File: src/rtl/dice_pkg.sv
// Shared types for the dice roll sequencer: FSM states, die indices,
// button count and the lowest-set-bit arbiter helper.
package dice_pkg;

  localparam int NBTN = 7;

  typedef enum logic [1:0] {
    SHOW   = 2'd0,
    SPIN   = 2'd1,
    TUMBLE = 2'd2,
    SLEEP  = 2'd3
  } roll_state_t;

  localparam logic [2:0] D4   = 3'd0;
  localparam logic [2:0] D6   = 3'd1;
  localparam logic [2:0] D8   = 3'd2;
  localparam logic [2:0] D10  = 3'd3;
  localparam logic [2:0] D12  = 3'd4;
  localparam logic [2:0] D20  = 3'd5;
  localparam logic [2:0] D100 = 3'd6;

  function automatic logic [2:0] lowest(
    input logic [NBTN-1:0] v
  );
    logic [2:0] r;
    r = D4;
    for (int i = NBTN - 1; i >= 0; i--)
      if (v[i]) r = 3'(i);
    return r;
  endfunction

endpackage

File: src/rtl/dice_roll_ctrl_if.sv
// Button/prescaler inputs and counter/display commands of the roller.
// master: drives btn, tick; slave: the sequencer, drives the rest.
interface dice_roll_ctrl_if;
  import dice_pkg::*;

  logic            tick;
  logic [NBTN-1:0] btn;
  logic            load;
  logic [2:0]      die_sel;
  logic            step;
  logic            disp_on;
  logic            busy;
  roll_state_t     state;

  modport master (
    output tick, btn,
    input  load, die_sel, step,
    input  disp_on, busy, state
  );

  modport slave (
    input  tick, btn,
    output load, die_sel, step,
    output disp_on, busy, state
  );

endinterface

File: src/rtl/roll_timer.sv
// Tick-gated counter: hit fires on the tick that reaches cmp, and the
// count restarts from zero. Ports: clk, rst, clr, tick, cmp -> hit.
module roll_timer #(
  parameter int W = 9
) (
  input  logic         clk,
  input  logic         rst,
  input  logic         clr,
  input  logic         tick,
  input  logic [W-1:0] cmp,
  output logic         hit
);

  logic [W-1:0] cnt;

  // clr wins over a coincident tick: that tick is discarded
  assign hit = tick && !clr && (cnt + 1'b1 == cmp);

  always_ff @(posedge clk) begin
    if (rst || clr || hit)
      cnt <= '0;
    else if (tick)
      cnt <= cnt + 1'b1;
  end

endmodule

File: src/rtl/dice_roll_ctrl.sv
// Roll sequencer: arbitrates die buttons, issues load/step to the
// digit counter, tumbles after release, then shows and sleeps.
module dice_roll_ctrl
  import dice_pkg::*;
#(
  parameter int TUMBLE_STEPS = 8,
  parameter int SHOW_TICKS   = 320
) (
  input logic             clk,
  input logic             rst,
  dice_roll_ctrl_if.slave bus
);

  localparam int SW = $clog2(SHOW_TICKS + 1);
  localparam int TW = (SW > 4) ? SW : 4;
  localparam logic [TW-1:0] SHOW_CMP = TW'(SHOW_TICKS);
  localparam logic [3:0] LAST_K = 4'(TUMBLE_STEPS - 1);

  roll_state_t     state_q, state_d;
  logic [NBTN-1:0] btn_q, rise;
  logic [2:0]      die_q;
  logic [3:0]      k_q;
  logic            press, held;
  logic            clr, hit;
  logic [TW-1:0]   cmp;
  logic            load_d, step_d;
  logic            disp_d, busy_d;
  logic            load_q, step_q;
  logic            disp_q, busy_q;

  assign rise  = bus.btn & ~btn_q;
  assign press = |rise;
  assign held  = bus.btn[die_q];

  // One timer serves both the tumble interval and the show timeout;
  // it is held clear wherever neither is running.
  assign clr = press || state_q == SPIN
            || state_q == SLEEP;
  assign cmp = (state_q == TUMBLE)
             ? TW'(k_q) + TW'(1) : SHOW_CMP;

  roll_timer #(.W(TW)) u_timer (
    .clk  (clk),
    .rst  (rst),
    .clr  (clr),
    .tick (bus.tick),
    .cmp  (cmp),
    .hit  (hit)
  );

  always_ff @(posedge clk) begin
    if (rst) begin
      state_q <= SHOW;
      btn_q   <= '0;
      die_q   <= D4;
      k_q     <= '0;
      load_q  <= 1'b0;
      step_q  <= 1'b0;
      disp_q  <= 1'b1;
      busy_q  <= 1'b0;
    end else begin
      state_q <= state_d;
      btn_q   <= bus.btn;
      if (load_d)
        die_q <= lowest(rise);
      if (state_q == SPIN)
        k_q <= '0;
      else if (state_q == TUMBLE && hit)
        k_q <= k_q + 4'd1;
      load_q <= load_d;
      step_q <= step_d;
      disp_q <= disp_d;
      busy_q <= busy_d;
    end
  end

  // Rises during SPIN are ignored; btn_q absorbs them anyway.
  always_comb begin
    state_d = state_q;
    unique case (state_q)
      SHOW:
        if (press)    state_d = SPIN;
        else if (hit) state_d = SLEEP;
      SPIN:
        if (!held)    state_d = TUMBLE;
      TUMBLE:
        if (press)    state_d = SPIN;
        else if (hit && k_q == LAST_K)
                      state_d = SHOW;
      SLEEP:
        if (press)    state_d = SPIN;
      default:        state_d = SHOW;
    endcase
  end

  always_comb begin
    load_d = press && state_q != SPIN;
    step_d = 1'b0;
    unique case (1'b1)
      state_q == SPIN:   step_d = held;
      state_q == TUMBLE: step_d = hit;
      default:           step_d = 1'b0;
    endcase
    disp_d = state_d == SHOW || state_d == TUMBLE;
    busy_d = state_d == SPIN || state_d == TUMBLE;
  end

  assign bus.state   = state_q;
  assign bus.die_sel = die_q;
  assign bus.load    = load_q;
  assign bus.step    = step_q;
  assign bus.disp_on = disp_q;
  assign bus.busy    = busy_q;

endmodule

File: src/flat_wrapper.sv
// flat-port wrapper written by rule: the top's interface ports become plain ports
module dice_roll_ctrl_flat import dice_pkg::*;
#(
  parameter int TUMBLE_STEPS = 8,
  parameter int SHOW_TICKS   = 320
)
  (clk, rst, bus_tick, bus_btn, bus_load, bus_die_sel, bus_step, bus_disp_on, bus_busy, bus_state);
  dice_roll_ctrl_if bus_i ();
  input logic clk;
  input logic rst;
  input wire logic [$bits(bus_i.tick)-1:0] bus_tick;
  input wire logic [$bits(bus_i.btn)-1:0] bus_btn;
  output wire logic [$bits(bus_i.load)-1:0] bus_load;
  output wire logic [$bits(bus_i.die_sel)-1:0] bus_die_sel;
  output wire logic [$bits(bus_i.step)-1:0] bus_step;
  output wire logic [$bits(bus_i.disp_on)-1:0] bus_disp_on;
  output wire logic [$bits(bus_i.busy)-1:0] bus_busy;
  output wire logic [$bits(bus_i.state)-1:0] bus_state;
  assign bus_i.tick = bus_tick;
  assign bus_i.btn = bus_btn;
  assign bus_load = bus_i.load;
  assign bus_die_sel = bus_i.die_sel;
  assign bus_step = bus_i.step;
  assign bus_disp_on = bus_i.disp_on;
  assign bus_busy = bus_i.busy;
  assign bus_state = bus_i.state;
  dice_roll_ctrl #(.TUMBLE_STEPS(TUMBLE_STEPS), .SHOW_TICKS(SHOW_TICKS)) u_core (.clk(clk), .rst(rst), .bus(bus_i));
endmodule
File: config.mk
export PLATFORM = asap7
export DESIGN_NAME = dice_roll_ctrl_flat
export DESIGN_NICKNAME = d
export VERILOG_FILES = /design/src/rtl/dice_pkg.sv /design/src/rtl/dice_roll_ctrl_if.sv /design/src/rtl/roll_timer.sv /design/src/rtl/dice_roll_ctrl.sv /design/src/flat_wrapper.sv
export SDC_FILE = /design/constraint.sdc
export NUM_CORES = 1
export LEC_CHECK = 0
export BUFFER_PORTS_ARGS = -buffer_cell BUFx4_ASAP7_75t_R
export CAP_MARGIN = 20
export CORE_ASPECT_RATIO = 0.8
export CORE_MARGIN = 1
export CORE_UTILIZATION = 54
export CORNER = TC
export DETAILED_ROUTE_END_ITERATION = 10
export GPL_TIMING_DRIVEN = 0
export PLACE_DENSITY = 0.81
export SYNTH_ARGS = -nofsm -noshare
export SYNTH_HDL_FRONTEND = slang
export SYNTH_SLANG_ARGS = --single-unit
File: constraint.sdc
# times in ps, capacitances in fF
create_clock -name clk -period 360 [get_ports clk]
set_input_delay 36 -clock clk [delete_from_list [all_inputs] [get_ports clk]]
set_output_delay 36 -clock clk [all_outputs]
set_load 2 [all_outputs]
==> run metrics, run 1 <==
Placed Cells between 200 and 300; Max H-tree Level 2; crit path DAT 433 ps; Non-Filler Instances a little over 300; Final ANT Viol Nets 0; P&R area growth vs syn 21.11%; M3 WL post-DR 231 um; YS warnings 1; top_reg_cell synth DFFHQNx1; leakage between 30 and 40 nW; crit path buf inv count 2; syn avg cell area approximately 0.12 um2; async set-or-reset flop fraction in the synthesized netlist 0%; pre-CTS setup slack -49.21 ps; drt drc 0; Crit. End Element flip-flop; DR vias/cell about 7; gr usage total just over 8%; max-slew violation count 0; Startpoint Class flip-flop; detailed placement HPWL about 370 um; Die Width 9.967 um; placed cell areas 30.50 um2; die area 83.46 um2; Core Util, Final 67.38%; Mapped Nets about 230; core area 49.30 um2; vias post-DR 2149; Worst-Margin Slew approximately 85 ps; Comb pwr share about 18%; CTS max path bufs 2; post-synthesis instance total ~220; M4 Routed Length approximately 66 um; max-cap violation count 0; Final min period slightly below 400 ps; Slowest Stage Delay on Critical Path 63 ps; largest net degree at the start of global routing 12; Crit Path Max Fanout 8; io pins 19; final WL 527 um; status complete, but fails checks; antenna fix cells 0; Final period util 108.9%; Worst VDD drop 3.298 mV; Detailed Routing Iterations Pass 1 2; Fmax achieved ~2.6 GHz; final worst setup slack -32.05 ps; fill cell count between 200 and 300; failing checks setup timing; vias in the first global route 1924; FF+latch count, synth 29; synth top area cells DFFHQNx1 (31%), AND2x2 (5.4%), XNOR2x2 (5.3%), AOI21x1 (4.7%), OA211x2 (4.7%); GRT overflow 0; Setup Viol. Count Final 16; IO Port Bufs 17; Sw Ratio approximately a quarter; Sum Neg Setup Slack -368.4 ps; critical path class reg -> reg; CTS tree built; P per Cell Area ~7400 nW/um2; routability cong. about 0.54; clock root cell BUFx2; Flop pwr share about 41%; worst path required time between 400 and 500 ps; Synth top cells by count DFFHQNx1 (29), INVx1 (21), AND2x2 (17); Initial Util a little under three fifths; post-synth top area share a little under a third; leading area contributor after synthesis DFFHQNx1; first-pass GRT wire length a little under 900 um; RSZ-0062 raised after global routing yes; sequential share of the synthesized area between 30 and 40%; Clk pwr share between 40% and 50%; CP most frequent cell OR5x1; Clock Latency Late Sink about 50 ps; Detailed Route Iter0 Violations 47; worst path cell trace BUFx6f, OR5x1, BUFx3, XOR2x2, OR5x1, OR5x2, NOR2x2, AND3x1, OA21x2; Tot Pwr roughly 0.25 mW; cell row count 23; final hold viol count 0; Reg clk slew, reported paths between 30 and 40 ps; top-count cell post-synth DFFHQNx1; Worst Skew approximately 5.4 ps; family with the most delay on the worst path simple AND/OR/NAND/NOR gates; Yosys cell types 36; wire length per cell roughly 1.7 um; Layout Nets ~270; M2 wire length 211 um; Die H ~8.4 um; hold crit path type in -> reg; net switching power slightly above 0.06 mW; post-route cell area approximately 33 um2; share of layout cells above drive strength 1 roughly 44%; TritonCTS Sinks 29; max_slew headroom roughly three quarters; Internal around 0.19 mW; slowest CP cell OR5x2; TritonCTS Buffers 5; Hold WS 11.22 ps; Mapped Area ~27 um2
[final timing paths]
| kind | endpoint | cells past startpoint | from | slack, ps |
|---|---|---|---|---|
| hold / removal | u_core.btn_q[2] | 2 | bus_btn[2] | 11 |
| setup reg to reg | u_core.k_q[1] | 9 | u_core.u_timer.cnt[0] | -32 |
| setup / recovery | u_core.k_q[1] | 9 | u_core.u_timer.cnt[0] | -32 |
| hold reg to reg | u_core.bus.die_sel[0] | 2 | u_core.btn_q[0] | 68 |
[sequential cells by signal (all words and copies together), names as in the netlist]
name	flops
u_core.u_timer.cnt	9
u_core.btn_q	7
u_core.k_q	4
u_core.bus.die_sel	3
u_core.bus.state	2
u_core.bus.busy	1
u_core.bus.disp_on	1
u_core.bus.load	1
u_core.bus.step	1
[timing repair]
action	4_1_cts	5_1_grt
setup buffers	12	3
gates cloned	1	0
pin swaps	9	6
hold buffers	0	1
endpoints found under the setup margin	16	17
gates resized for setup	3	2
hold endpoints to repair	0	1
[logic make-up after synthesis]
logic type	Yosys count	share of synthesized area, %
buf+inv	34	7.177
xor+xnor	12	7.018
flops	29	30.83
simple gates	83	28.28
compound gates	63	26.69
[routing by layer]
metal | vias up | track usage (%) | part of all wire [%]
M2 | 1117 | 20.54 | 40
M6 | 0 | 0 | 0
M3 | 149 | 14.25 | 44
M1 | 863 | - | -
M7 | - | 0 | 0
M5 | 0 | 2.422 | 3.4
M4 | 20 | 3.231 | 13
[power groups by stage]
stage / combinational, mW / clock, mW / sequential, mW
after CTS: 0.0443 / 0.101 / 0.102
final: 0.0445 / 0.0998 / 0.102
after floorplan: 0.0321 / 0 / 0.106
after global routing: 0.0465 / 0.104 / 0.102
after global placement: 0.0434 / 0 / 0.106
after detailed placement: 0.0437 / 0 / 0.106
[cell type report]
cell class	count	area [um2]	area share, %
multi-input combinational	159	17.18	51.71
sequential	29	8.456	25.46
timing repair buffer	33	3.120	9.394
tap	46	1.341	4.039
clock buffer	8	1.210	3.644
inverter	23	1.064	3.205
buffer	10	0.8456	2.546
[cells in the final DEF, fill, tap and decap left out, drive strengths merged]
cell type  synthesis  routed
BUF               11      51
DFFHQN            29      29
INV               23      23
AND2              17      17
NAND2             13      13
AND3              12      12
OA21              11      11
AOI21             11      11
OA211             11      11
AO21              11      11
OR3               10      10
XNOR2              9       9
OAI21              9       9
OR4                8       8
NOR2               8       8
AND4               7       8
OR2                3       3
XOR2               3       3
AOI211             3       3
AO22               3       3
OR5                3       3
AO222              1       1
NOR3               1       1
AND5               1       1
AO211              1       1
AO32               1       1
AOI22              1       1
Note: power is estimated with default switching activity, not from simulation.
==> run 2, diff against run 1 <==
Settings changed: BUFFER_PORTS_ARGS -buffer_cell BUFx4_ASAP7_75t_R to -buffer_cell BUFx2_ASAP7_75t_R, REMOVE_ABC_BUFFERS set to 1.
==> run 2 against run 1 <==
Net effect: combinational power down 8.8%; the flow still finishes with violations (setup timing); largest cell class unchanged; critical path depth down 1; die area unchanged; sequential share of layout area up 1.4 points; worst hold slack worse by 4.0 ps.
==> run metrics, run 2 (same netlist as run 1, synthesis figures left out) <==
Placed Cells approximately 270; largest net degree at the start of global routing 14; Worst VDD drop around 2.8 mV; leakage 30.96 nW; hold crit path type in -> reg; Layout Nets 265; Detailed Routing Iterations Pass 1 2; antenna fix cells 0; DR vias/cell 6.921; Largest regs u_core.u_timer.cnt x9, u_core.btn_q x7, u_core.k_q x4; slowest CP cell DFFHQNx2; wire length per cell 1.659 um; final hold viol count 0; share of layout cells above drive strength 1 45.31%; gr usage total a little under 8%; clock root cell BUFx2; Worst Skew approximately 3.8 ps; placed cell areas a little under 30 um2; Slowest Stage Delay on Critical Path roughly 64 ps; Crit Path Max Fanout 8; TritonCTS Sinks 29; Final period util 105.8%; drt drc 0; number of flip-flops in the largest register 9; critical path class reg -> reg; max_slew headroom 73.26%; Fmax achieved around 2.6 GHz; IO Port Bufs 18; cell row count 23; Hold WS 7.207 ps; crit path buf inv count 0; core area slightly below 50 um2; max-slew violation count 0; Crit. End Element flip-flop; most frequent cells in the layout BUFx2 (25), DFFHQNx1 (22), INVx1 (21); detailed placement HPWL 356.4 um; worst path required time ~400 ps; Setup Viol. Count Final 11; Non-Filler Instances ~300; P&R area growth vs syn 16.16%; vias post-DR 2090; Die H 8.374 um; Startpoint Class flip-flop; io pins 19; register-to-register setup slack -21 ps; final WL roughly 500 um; P per Cell Area 6800 nW/um2; max-cap violation count 0; routability cong. ~0.5; CTS tree built; Max H-tree Level 2; vias in the first global route ~1.9k; die area 83.46 um2; status complete, but fails checks; failing checks setup timing; family with the most delay on the worst path simple AND/OR/NAND/NOR gates; Hold Path End u_core.btn_q[0]; first-pass GRT wire length between 800 and 900 um; FF-to-FF Start u_core.u_timer.cnt[0]; crit path DAT between 400 and 500 ps; hold wc startpoint bus_btn[0]; Worst-Margin Slew ~86 ps; commonest non-fill, non-tap cell in the layout BUFx2; Reg clk slew, reported paths between 20 and 30 ps; CTS max path bufs 2; Detailed Route Iter0 Violations 42; Hold Crit Depth 2; Core Util, Final between 60 and 70%; Die Width around 10 um; GRT overflow 0; Final ANT Viol Nets 0; post-route cell area between 30 and 40 um2; Final min period about 380 ps; worst path cell trace OR5x1, OR2x2, OA211x2, OR4x1, OR5x2, NOR2x2, AND3x1, OA21x2; Largest Register u_core.u_timer.cnt; RSZ-0062 raised after global routing yes; worst r2r dst u_core.k_q[1]; Initial Util a little under three fifths; final worst setup slack -20.93 ps; TritonCTS Buffers 5; Clock Latency Late Sink roughly 50 ps; worst r2r path cells 8
-- run 2: changes by cell type in the layout (fill, tap and decap cells not counted), moves of 7 or more --
cell	change
BUFx4	-17
DFFHQNx1	-7
BUFx2	+13
DFFHQNx2	+7
-- run 2: per-stage QoR --
step	setup WS, ps	power, mW	TNS (ps)
after detailed placement	-74.95	0.1458	-979.5
after CTS	-20.36	0.2172	-151.8
after global placement	-71.24	0.1455	-950.6
after floorplan	-53.60	0.1361	-628.6
final	-20.93	0.2166	-182.3
after global routing	-28.54	0.2218	-258.4
-- run 2: power breakdown --
part | internal, mW | total, mW | switching, mW
sequential | 0.0996 | 0.103 | 0.00336
combinational | 0.0191 | 0.0406 | 0.0214
clock | 0.0399 | 0.0731 | 0.0332
-- run 2: worst reg2reg max path, stage delays in order, from the launching register on --
cell	delay, ps
DFFHQNx2	64
OR5x1	61
OR2x2	32
OA211x2	37
OR4x1	38
OR5x2	59
NOR2x2	28
AND3x1	30
OA21x2	21
-- run 2: metal layers --
metal | vias up | GRT usage, % | routed length, um
M5 | 0 | 2.580 | 18
M3 | 107 | 14.68 | 229
M6 | 0 | 0 | 0
M2 | 1115 | 18.64 | 208
M1 | 848 | - | -
M4 | 20 | 2.741 | 45
M7 | - | 0 | 0
-- run 2: area by class of cell --
cell class	count	area, um2
fill	247	17.44
multi-input combinational	158	17.00
sequential	29	8.558
timing repair buffer	38	3.047
tap	46	1.341
inverter	23	1.064
clock buffer	8	0.8456
-- run 2: timing repair --
action                                 4_1_cts  5_1_grt
pin swaps                                    9        3
setup endpoints to repair                   16       14
setup buffers                               17        2
endpoints found under the hold margin        2        0
hold buffers                                 1        0
resized for setup                            7        0
-- run 2: worst max-delay path by stage --
stage	start	end	slack [ps]	depth (start not counted)
finish	u_core.u_timer.cnt[0]	u_core.k_q[1]	-21	8
global route	u_core.u_timer.cnt[0]	u_core.k_q[2]	-29	8
CTS	u_core.u_timer.cnt[0]	u_core.k_q[0]	-20	8
detailed placement	u_core.u_timer.cnt[3]	u_core.k_q[3]	-75	8
global placement	u_core.u_timer.cnt[3]	u_core.k_q[1]	-71	8
floorplan	u_core.u_timer.cnt[3]	u_core.bus.state[1]	-54	8
==> run 3, diff against run 2 <==
Settings changed: CORE_UTILIZATION 54 to 55, PLACE_DENSITY 0.81 to 0.79.
Clock period 360 ps to 361 ps, I/O delays scaled along.
==> run 3 against run 2 <==
Net effect: the flow still finishes with violations (setup timing); routed wire length increased by 2.8%; largest cell class unchanged; final cell count increased by 0.66%; die area decreased by 1.4%; register-to-register slack about the same; clock power decreased by 13%; sequential power about the same; largest power group unchanged; sequential cell count unchanged; fmax about the same.
==> run metrics, run 3 (same netlist as run 1, synthesis figures left out) <==
status complete, but fails checks; failing checks setup timing; P per Cell Area between 6000 and 7000 nW/um2; first-pass GRT wire length around 860 um; Clock Latency Late Sink 51 ps; Crit. End Element flip-flop; Largest Register u_core.u_timer.cnt; largest net degree at the start of global routing 14; leakage 31.51 nW; Detailed Route Iter0 Violations 38; detailed placement HPWL between 300 and 400 um; core area approximately 49 um2; Initial Util 56.40%; GRT overflow 0; Max H-tree Level 2; clock root cell BUFx2; final WL 515 um; max_slew headroom approximately 71%; die area roughly 82 um2; worst path cell trace OR5x1, OR2x2, OA211x2, OR4x1, OR5x2, NOR2x2, AND3x1, OA21x2; most frequent cells in the layout BUFx2 (24), DFFHQNx1 (22), INVx1 (21); final hold viol count 0; Setup Viol. Count Final 11; Slowest Stage Delay on Critical Path 65 ps; critical path class reg -> reg; Hold Path End u_core.btn_q[0]; Die H about 8.3 um; Reg clk slew, reported paths roughly 31 ps; final worst setup slack -20.10 ps; RSZ-0062 raised after global routing yes; FF-to-FF Start u_core.u_timer.cnt[0]; register-to-register setup slack -20 ps; Fmax achieved 2.624 GHz; wire length per cell about 1.7 um; drt drc 0; number of flip-flops in the largest register 9; TritonCTS Buffers 5; Hold WS roughly 5.3 ps; vias in the first global route between 1.5k and 2k; placed cell areas 29.17 um2; io pins 19; commonest non-fill, non-tap cell in the layout BUFx2; Startpoint Class flip-flop; share of layout cells above drive strength 1 46.51%; Detailed Routing Iterations Pass 1 4; CTS tree built; worst r2r dst u_core.k_q[1]; fill cell count 245; Largest regs u_core.u_timer.cnt x9, u_core.btn_q x7, u_core.k_q x4; Die Width just under 10 um; hold crit path type in -> reg; Tot Pwr between 0.2 and 0.25 mW; Final period util 105.6%; DR vias/cell between 6 and 7; CTS max path bufs 2; hold wc startpoint bus_btn[0]; Final min period 381.1 ps; Layout Nets 267; max-cap violation count 0; IO Port Bufs 18; worst path required time roughly 400 ps; crit path DAT between 400 and 500 ps; post-route cell area about 32 um2; Worst Skew roughly 4.8 ps; worst r2r path cells 8; gr usage total between 8 and 9%; Hold Crit Depth 2; routability cong. about 0.54; vias post-DR roughly 2.1k; Worst-Margin Slew slightly above 90 ps; antenna fix cells 0; P&R area growth vs syn 17.17%; Final ANT Viol Nets 0; Worst VDD drop between 2 and 3 mV; max-slew violation count 0; TritonCTS Sinks 29; cell row count 23; Crit Path Max Fanout 8; slowest CP cell DFFHQNx2
-- run 3: changes by cell type in the layout (fill, tap and decap cells not counted) --
cell    change
BUFx4f      +1
NOR3x2      +1
OR3x2       +1
OR3x1       -1
NOR3x1      -1
BUFx6f      +1
BUFx10      -1
INVx3       +2
BUFx2       -1
-- run 3: worst max-delay path: cells and delay by family (launching register included) --
kind | cells | cell delay (ps)
simple gates | 6 | 245
flops | 1 | 65
compound gates | 2 | 58
-- run 3: what timing repair did --
| item | in CTS | in global routing |
|---|---|---|
| pin swaps | 9 | 3 |
| setup endpoints to repair | 16 | 16 |
| hold buffers | 1 | 0 |
| gates resized for setup | 7 | 5 |
| setup buffers | 20 | 1 |
| hold endpoints to repair | 1 | 0 |
-- run 3: layout make-up --
class	count	area, um2	share of cell area [%]
Sequential cell	29	8.558	26.63
Timing Repair Buffer	40	3.310	10.30
Clock buffer	6	0.5686	1.770
Multi-Input combinational cell	158	17.15	53.36
Clock inverter	2	0.1458	0.4537
Inverter	23	1.064	3.312
Tap cell	46	1.341	4.174
-- run 3: how the worst max path moves through the flow --
stage,slack [ps],startpoint,to
final,-20,u_core.u_timer.cnt[0],u_core.k_q[1]
after global routing,-27,u_core.u_timer.cnt[0],u_core.k_q[1]
after CTS,-19,u_core.u_timer.cnt[1],u_core.k_q[1]
after detailed placement,-73,u_core.u_timer.cnt[3],u_core.k_q[1]
after global placement,-71,u_core.u_timer.cnt[3],u_core.k_q[1]
after floorplan,-53,u_core.u_timer.cnt[3],u_core.bus.state[1]
-- run 3: power breakdown --
| part | internal [mW] | switching [mW] |
|---|---|---|
| Combinational | 0.0191 | 0.0215 |
| Clock | 0.0279 | 0.0360 |
| Sequential | 0.0993 | 0.00328 |
| Total | 0.146 | 0.0608 |
-- run 3: routing by layer --
layer  vias up  global-route usage, %  wire length, um
M6           0                      0                0
M4          21                  2.121               53
M5           0                  2.333               17
M3         137                  14.55              225
M7           -                      0                0
M2        1109                  20.27              217
M1         851                      -                -
-- run 3: per-stage QoR --
stage / cells / setup TNS [ps] / util [%] / setup slack, ps
2_1_floorplan: 210 / -612.6 / - / -52.60
3_3_place_gp: 274 / -928.9 / 60.00 / -70.75
3_5_place_dp: 274 / -954.9 / 60.00 / -73.32
4_1_cts: 303 / -131.3 / 65.43 / -18.90
5_1_grt: 304 / -228.2 / 66.09 / -27.05
6_report: 304 / -154.0 / 66.09 / -20.10
